File: src/rtl/axi_vga_fetch_if.sv
// AXI4 read-address and read-data channels used by the frame fetcher.
interface axi_vga_fetch_if #(
  parameter int AXI_ADDR_W = 32,
  parameter int AXI_DATA_W = 64,
  parameter int AXI_ID_W   = 4
);
  logic                  arvalid;
  logic                  arready;
  logic [AXI_ADDR_W-1:0] araddr;
  logic [7:0]            arlen;
  logic [2:0]            arsize;
  logic [1:0]            arburst;
  logic [AXI_ID_W-1:0]   arid;
  logic                  rvalid;
  logic                  rready;
  logic [AXI_ID_W-1:0]   rid;
  logic [1:0]            rresp;
  logic [AXI_DATA_W-1:0] rdata;
  logic                  rlast;

  modport master (
    output arvalid, araddr, arlen, arsize, arburst, arid, rready,
    input  arready, rvalid, rid, rresp, rdata, rlast
  );

  modport slave (
    input  arvalid, araddr, arlen, arsize, arburst, arid, rready,
    output arready, rvalid, rid, rresp, rdata, rlast
  );
endinterface

File: src/rtl/axi_vga_fetch.sv
// Fetches one frame of TOTAL_BYTE bytes over AXI4 in fixed INCR bursts and scatters the beats
// into up to four destination regions. Define AXI_VGA_FETCH_RRESP_CHECK_EN to abort frames on bad RRESP.
module axi_vga_fetch #(
  parameter int          AXI_ADDR_W    = 32,
  parameter int          AXI_DATA_W    = 64,
  parameter int          AXI_ID_W      = 4,
  parameter int          BURST_BEATS   = 8,
  parameter int          N_REGION      = 3,
  parameter logic [63:0] REGION_LENS   = {16'd0, 16'd300, 16'd2400, 16'd2400},
  parameter int          TOTAL_BYTE    = 5120,
  parameter int          REFRESH_DELAY = 833333
) (
  input  logic                  clk_i,
  input  logic                  rst_ni,
  axi_vga_fetch_if.master       m_axi,
  input  logic                  cfg_en_i,
  input  logic [AXI_ADDR_W-1:0] cfg_baseaddr_i,
  input  logic                  kick_i,
  output logic                  wr_en_o,
  output logic [1:0]            wr_region_o,
  output logic [15:0]           wr_addr_o,
  output logic [AXI_DATA_W-1:0] wr_data_o,
  output logic                  busy_o,
  output logic                  frame_done_o,
  output logic                  err_o
);
  localparam int BEAT_BYTES = AXI_DATA_W / 8;
  localparam int BSH        = $clog2(BEAT_BYTES);
  localparam int CW         = $clog2(TOTAL_BYTE + 1);
  localparam int RCW        = $clog2(REFRESH_DELAY + 1);

  function automatic int region_start(input int k);
    int s;
    s = 0;
    for (int i = 0; i < k; i++) s += int'(REGION_LENS[i*16 +: 16]);
    return s;
  endfunction

  typedef enum logic [1:0] {IDLE, AR, R, NEXT} state_e;

  state_e                state_q;
  logic [CW-1:0]         byte_cnt_q;
  logic [AXI_ADDR_W-1:0] base_q;
  logic [RCW-1:0]        refresh_q;
  logic                  pending_q;
  logic                  abort_q;
  logic                  err_q;
  logic                  done_q;

  logic start;
  logic refresh_wrap;
  logic beat_acc;
  logic resp_bad;
  logic [31:0] off32;
  logic [N_REGION-1:0] hit;
  logic [N_REGION-1:0][15:0] rel_addr;

  assign start        = (state_q == IDLE) && cfg_en_i && pending_q;
  assign refresh_wrap = (refresh_q == RCW'(REFRESH_DELAY));
  assign beat_acc     = m_axi.rvalid && m_axi.rready;
  assign off32        = 32'(byte_cnt_q);

`ifdef AXI_VGA_FETCH_RRESP_CHECK_EN
  assign resp_bad = (m_axi.rresp != 2'b00);
`else
  assign resp_bad = 1'b0;
`endif

  assign m_axi.arvalid = (state_q == AR);
  assign m_axi.araddr  = base_q + AXI_ADDR_W'(byte_cnt_q);
  assign m_axi.arlen   = 8'(BURST_BEATS - 1);
  assign m_axi.arsize  = 3'(BSH);
  assign m_axi.arburst = 2'b01;
  assign m_axi.arid    = '0;
  assign m_axi.rready  = (state_q == R);

  // Each region owns the half-open byte window [start, start+len) of the frame.
  for (genvar gi = 0; gi < N_REGION; gi++) begin : g_region
    localparam int LO = region_start(gi);
    localparam int HI = LO + int'(REGION_LENS[gi*16 +: 16]);
    assign hit[gi]      = (off32 >= 32'(LO)) && (off32 < 32'(HI));
    assign rel_addr[gi] = 16'((off32 - 32'(LO)) >> BSH);
  end

  always_comb begin
    wr_region_o = '0;
    wr_addr_o   = '0;
    for (int k = 0; k < N_REGION; k++) begin
      if (hit[k]) begin
        wr_region_o = 2'(k);
        wr_addr_o   = rel_addr[k];
      end
    end
    // Once a burst has gone bad its remaining beats are drained without writing.
    wr_en_o = beat_acc && (|hit) && !resp_bad && !abort_q;
  end

  assign wr_data_o    = m_axi.rdata;
  assign busy_o       = (state_q != IDLE);
  assign frame_done_o = done_q;
  assign err_o        = err_q;

  always_ff @(posedge clk_i or negedge rst_ni) begin
    if (!rst_ni) begin
      state_q    <= IDLE;
      byte_cnt_q <= '0;
      base_q     <= '0;
      refresh_q  <= '0;
      pending_q  <= 1'b0;
      abort_q    <= 1'b0;
      err_q      <= 1'b0;
      done_q     <= 1'b0;
    end else begin
      done_q    <= 1'b0;
      refresh_q <= refresh_wrap ? '0 : refresh_q + 1'b1;
      // A request landing on the start cycle is kept rather than swallowed.
      if (refresh_wrap || kick_i) pending_q <= 1'b1;
      else if (start)             pending_q <= 1'b0;

      case (state_q)
        IDLE: begin
          if (start) begin
            state_q    <= AR;
            byte_cnt_q <= '0;
            base_q     <= cfg_baseaddr_i;
            abort_q    <= 1'b0;
            err_q      <= 1'b0;
          end
        end
        AR: begin
          if (m_axi.arready) state_q <= R;
        end
        R: begin
          if (beat_acc) begin
            byte_cnt_q <= byte_cnt_q + CW'(BEAT_BYTES);
            if (resp_bad) begin
              abort_q <= 1'b1;
              err_q   <= 1'b1;
            end
            if (m_axi.rlast) state_q <= NEXT;
          end
        end
        NEXT: begin
          if ((byte_cnt_q == CW'(TOTAL_BYTE)) || !cfg_en_i || abort_q) begin
            state_q <= IDLE;
            done_q  <= (byte_cnt_q == CW'(TOTAL_BYTE)) && !abort_q;
          end else begin
            state_q <= AR;
          end
        end
        default: state_q <= IDLE;
      endcase
    end
  end
endmodule

File: src/flat_wrapper.sv
// flat-port wrapper written by rule: the top's interface ports become plain ports
module axi_vga_fetch_flat 
#(
  parameter int          AXI_ADDR_W    = 32,
  parameter int          AXI_DATA_W    = 64,
  parameter int          AXI_ID_W      = 4,
  parameter int          BURST_BEATS   = 8,
  parameter int          N_REGION      = 3,
  parameter logic [63:0] REGION_LENS   = {16'd0, 16'd300, 16'd2400, 16'd2400},
  parameter int          TOTAL_BYTE    = 5120,
  parameter int          REFRESH_DELAY = 833333
)
  (clk_i, rst_ni, cfg_en_i, cfg_baseaddr_i, kick_i, wr_en_o, wr_region_o, wr_addr_o, wr_data_o, busy_o, frame_done_o, err_o, m_axi_arvalid, m_axi_araddr, m_axi_arlen, m_axi_arsize, m_axi_arburst, m_axi_arid, m_axi_rready, m_axi_arready, m_axi_rvalid, m_axi_rid, m_axi_rresp, m_axi_rdata, m_axi_rlast);
  axi_vga_fetch_if #(.AXI_ADDR_W(AXI_ADDR_W), .AXI_DATA_W(AXI_DATA_W), .AXI_ID_W(AXI_ID_W)) m_axi_i ();
  input  logic clk_i;
  input  logic rst_ni;
  input  logic cfg_en_i;
  input  logic [AXI_ADDR_W-1:0] cfg_baseaddr_i;
  input  logic kick_i;
  output logic wr_en_o;
  output logic [1:0] wr_region_o;
  output logic [15:0] wr_addr_o;
  output logic [AXI_DATA_W-1:0] wr_data_o;
  output logic busy_o;
  output logic frame_done_o;
  output logic err_o;
  output wire logic [$bits(m_axi_i.arvalid)-1:0] m_axi_arvalid;
  output wire logic [$bits(m_axi_i.araddr)-1:0] m_axi_araddr;
  output wire logic [$bits(m_axi_i.arlen)-1:0] m_axi_arlen;
  output wire logic [$bits(m_axi_i.arsize)-1:0] m_axi_arsize;
  output wire logic [$bits(m_axi_i.arburst)-1:0] m_axi_arburst;
  output wire logic [$bits(m_axi_i.arid)-1:0] m_axi_arid;
  output wire logic [$bits(m_axi_i.rready)-1:0] m_axi_rready;
  input wire logic [$bits(m_axi_i.arready)-1:0] m_axi_arready;
  input wire logic [$bits(m_axi_i.rvalid)-1:0] m_axi_rvalid;
  input wire logic [$bits(m_axi_i.rid)-1:0] m_axi_rid;
  input wire logic [$bits(m_axi_i.rresp)-1:0] m_axi_rresp;
  input wire logic [$bits(m_axi_i.rdata)-1:0] m_axi_rdata;
  input wire logic [$bits(m_axi_i.rlast)-1:0] m_axi_rlast;
  assign m_axi_arvalid = m_axi_i.arvalid;
  assign m_axi_araddr = m_axi_i.araddr;
  assign m_axi_arlen = m_axi_i.arlen;
  assign m_axi_arsize = m_axi_i.arsize;
  assign m_axi_arburst = m_axi_i.arburst;
  assign m_axi_arid = m_axi_i.arid;
  assign m_axi_rready = m_axi_i.rready;
  assign m_axi_i.arready = m_axi_arready;
  assign m_axi_i.rvalid = m_axi_rvalid;
  assign m_axi_i.rid = m_axi_rid;
  assign m_axi_i.rresp = m_axi_rresp;
  assign m_axi_i.rdata = m_axi_rdata;
  assign m_axi_i.rlast = m_axi_rlast;
  axi_vga_fetch #(.AXI_ADDR_W(AXI_ADDR_W), .AXI_DATA_W(AXI_DATA_W), .AXI_ID_W(AXI_ID_W), .BURST_BEATS(BURST_BEATS), .N_REGION(N_REGION), .REGION_LENS(REGION_LENS), .TOTAL_BYTE(TOTAL_BYTE), .REFRESH_DELAY(REFRESH_DELAY)) u_core (.clk_i(clk_i), .rst_ni(rst_ni), .m_axi(m_axi_i), .cfg_en_i(cfg_en_i), .cfg_baseaddr_i(cfg_baseaddr_i), .kick_i(kick_i), .wr_en_o(wr_en_o), .wr_region_o(wr_region_o), .wr_addr_o(wr_addr_o), .wr_data_o(wr_data_o), .busy_o(busy_o), .frame_done_o(frame_done_o), .err_o(err_o));
endmodule
File: config.mk
export PLATFORM = asap7
export DESIGN_NAME = axi_vga_fetch_flat
export DESIGN_NICKNAME = d
export VERILOG_FILES = /design/src/rtl/axi_vga_fetch_if.sv /design/src/rtl/axi_vga_fetch.sv /design/src/flat_wrapper.sv
export SDC_FILE = /design/constraint.sdc
export NUM_CORES = 1
export LEC_CHECK = 0
export ABC_AREA = 1
export BUFFER_PORTS_ARGS = -buffer_cell BUFx2_ASAP7_75t_R
export CORE_ASPECT_RATIO = 2
export CORE_MARGIN = 1.2
export CORE_UTILIZATION = 45
export CORNER = BC
export CTS_BUF_LIST = BUFx4_ASAP7_75t_R
export DETAILED_ROUTE_END_ITERATION = 12
export GPL_TIMING_DRIVEN = 0
export MAX_ROUTING_LAYER = M5
export PLACE_DENSITY = 0.78
export SYNTH_ARGS = -nofsm -noshare
export SYNTH_HDL_FRONTEND = slang
export SYNTH_SLANG_ARGS = --single-unit
File: constraint.sdc
# times in ps, capacitances in fF
create_clock -name clk_i -period 300 [get_ports clk_i]
set_input_delay 45 -clock clk_i [delete_from_list [all_inputs] [get_ports clk_i]]
set_output_delay 45 -clock clk_i [all_outputs]
set_load 2 [all_outputs]
==> results.md <==
* CP max stage cell: DFFASRHQNx1
* Crit path from: u_core.byte_cnt_q[7]
* Post-synthesis cell count at 621
* Area of the core at 165 µm²
* Internal power at 1.19 mW
* Final core utilization at 0.629
* Sequential share of the synthesized area at 0.328
* Delay-heaviest family, CP: buffers and inverters
* Filler instances at 886
* Avg Cell Area, Syn at 0.123 µm²
* CTS tree: done
* Ys Warns at 1
* Final nets at 1044
* DR pass1 iterations at 4
* Largest fanout on the critical path at 6
* Max_cap viols at 0
* Yosys cell types at 35
* Fmax at 3290 MHz
* Worst path required time at 255 ps
* Share of post-route cells with drive strength above 1 at 0.474
* Peak supply drop at 6.30 mV
* Routability Congestion at 0.626
* Drt via density at 5.64
* Starting DRT DRC Count at 86
* H-Tree Depth at 3
* Worst-path clk slew at 19 ps
* Vias at 6059
* Antenna viol nets, final at 0
* Sw frac at 0.432
* IO Count at 246
* TritonCTS Buffers at 9
* Pwr dens at 20200 mW/mm²
* Most frequent CP cell: BUFx6f
* GRT M4 Usage at 0.0278
* Antenna Cells at 0
* FF-to-FF Start: u_core.refresh_q[0]
* Grt ovf at 0
* Worst rel slew slack at 0.252
* Post-Route WL at 1900 µm
* RSZ-0062 raised after global routing: true
* Period utilisation layout at 1.01
* Layout area overhead at 36.2%
* Slew Limit Fails at 0
* M2 track demand over resource at 0.155
* Startpoint types: register
* Buffers on Ports at 150
* Site Rows at 67
* Initial Utilization at 0.462
* Period minus WS final at 304 ps
* Cell area after synthesis at 76.3 µm²
* Largest net degree at the start of global routing at 67
* Final setup fails at 4
* GRT busiest layer: M3
* Reg power frac at 0.252
* All-Layer GR Usage at 0.122
* Worst Setup Slack, final at -4.14 ps
* Least-Margin Pin Slew at 240 ps
* Die W at 11.6 µm
* M3 GRT Util at 0.214
* Clk root buf: BUFx4
* Hold crit path type: in -> reg
* Dpl hpwl at 1540 µm
* Number of global-route vias before repair at 6064
* Die footprint at 242 µm²
* Net Sw Power at 0.907 mW
* Clock sinks at 66
* Clock Path Buffers at 2
* WL/cell at 1.77 µm
* Clock Power Share at 0.103
* Clk Latency, worst-skew pair at 48 ps
* Max stage delay on crit path at 45 ps
* # DRC at 0
* Layout Skew at 3.00 ps
* Ys flop type: DFFASRHQNx1
* Hold Fails Final Rpt at 0
* Failing checks: setup timing
* Setup TNS at -6.69 ps
* LEAKAGE at 62.1 nW
* Reg2Reg Setup Slack at 79 ps
* Arrival time worst endpoint at 259 ps
* Hold Crit Start: cfg_baseaddr_i[13]
* First-pass GRT wire length at 2860 µm
* Worst Path Buf+Inv at 5
* Worst setup path class: reg -> out
* Post-synthesis async set-or-reset flop share at 1.00
* Crit-path cells: BUFx6f > BUFx6f > INVx4 > AO21x1 > AO21x1 > NAND2x2 > NAND2x2 > BUFx6f > OA21x2 > OAI21x1 > BUFx3
* Height of the die at 20.8 µm
* FF+latch count, synth at 66
* Outcome: finished with violations
* Power share of the combinational group at 0.645
* CP endpoint kind: output pin
* Hold Buf Count CTS at 0
layer usage:
| layer | part of all wire | wire, µm |
|---|---|---|
| M2 | 0.29 | 551 |
| M3 | 0.54 | 1030 |
| M4 | 0.077 | 147 |
| M5 | 0.091 | 172 |
| M6 | 0 | 0 |
| M7 | 0 | 0 |
power by group through the flow:
| stage | registers (mW) | logic, mW | clock network [mW] |
|---|---|---|---|
| floorplan | 0.533 | 0.884 | 0 |
| global placement | 0.550 | 1.13 | 0 |
| detailed placement | 0.551 | 1.13 | 0 |
| CTS | 0.528 | 1.26 | 0.220 |
| global route | 0.536 | 1.40 | 0.231 |
| finish | 0.529 | 1.35 | 0.217 |
cells in the final DEF, fill, tap and decap left out, types with 33 or more instances in the layout:
master       Yosys  final
INVx1           64     59
BUFx3            2     82
TIEHIx1          1     72
DFFASRHQNx1     66     66
NAND2x1         53     50
NOR2x1          82     76
AO21x1          47     47
AOI21x1         33     33
BUFx2           97    221
metrics by stage:
step / total power [mW] / std cells / hold WS (ps) / worst slack [ps] / instance area (µm²)
3_3_place_gp: 1.68 / 994 / 39.0 / 36.0 / 95.0
4_1_cts: 2.01 / 1057 / 6.08 / -5.11 / 102
3_5_place_dp: 1.68 / 994 / 39.6 / 35.2 / 95.0
6_report: 2.10 / 1074 / 6.62 / -4.14 / 104
2_1_floorplan: 1.42 / 710 / 28.1 / 65.1 / 80.2
5_1_grt: 2.17 / 1074 / 4.16 / -13.5 / 104
cells in the mapped netlist, types with 2 or more instances:
cell type / number / area, µm²
INVx2: 7 / 0.408
AOI211x1: 2 / 0.350
XOR2x1: 3 / 0.525
NAND2x1: 53 / 4.64
XOR2x2: 28 / 4.49
OR2x2: 3 / 0.262
AND4x1: 4 / 0.408
BUFx6f: 5 / 0.729
OA21x2: 12 / 1.22
AO22x1: 2 / 0.262
OAI21x1: 20 / 2.33
XNOR2x2: 6 / 0.962
BUFx2: 97 / 7.07
AND3x1: 29 / 2.54
DFFASRHQNx1: 66 / 25.0
NAND3x1: 6 / 0.962
OR4x1: 3 / 0.306
INVx1: 64 / 2.80
NOR2x1: 82 / 7.17
AO21x1: 47 / 4.11
AOI21x1: 33 / 3.85
AND2x2: 16 / 1.40
BUFx3: 2 / 0.175
AOI22x1: 3 / 0.437
NAND2x2: 11 / 1.60
NOR2x2: 8 / 1.17
sequential cells by signal (all words and copies together), names as in the netlist:
name / cells
u_core.frame_done_o: 1
u_core.refresh_q: 20
u_core.pending_q: 1
u_core.byte_cnt_q: 10
u_core.base_q: 32
u_core.state_q: 2
cell type report:
cell class | count | area (µm²) | share of cell area
buffer | 103 | 7.89 | 0.0759
clock buffer | 9 | 0.919 | 0.00884
clock inverter | 7 | 0.539 | 0.00519
inverter | 72 | 3.41 | 0.0328
multi-input combinational | 376 | 40.5 | 0.390
sequential | 66 | 25.0 | 0.241
tap | 134 | 3.91 | 0.0376
tie | 91 | 3.98 | 0.0383
timing repair buffer | 216 | 17.7 | 0.171
final timing paths:
check / endpoint / depth (start not counted)
min in group asynchronous: u_core.base_q[1] / 1
min reg2reg: u_core.refresh_q[18] / 1
max: wr_addr_o[4] / 11
max reg2reg: u_core.refresh_q[16] / 7
min: u_core.base_q[13] / 2
max in group asynchronous: u_core.base_q[19] / 1
logic make-up (layout without fill, tap and decap cells):
kind of cell / Yosys count / count (layout) / synth area share
and+or+nand+nor: 219 / 219 / 0.277
buffers and inverters: 177 / 407 / 0.149
AOI/OAI and AO/OA: 120 / 120 / 0.167
DFF: 66 / 66 / 0.328
xor gates and xnor gates: 37 / 37 / 0.0784
other: 2 / 91 / 0.00115
repair_timing:
action / 4_1_cts / 5_1_grt
pin swaps: 32 / 38
gates cloned: 0 / 1
gates resized for setup: 17 / 34
endpoints found under the setup margin: 23 / 28
setup buffers: 47 / 18
Note: power is estimated with default switching activity, not from simulation.
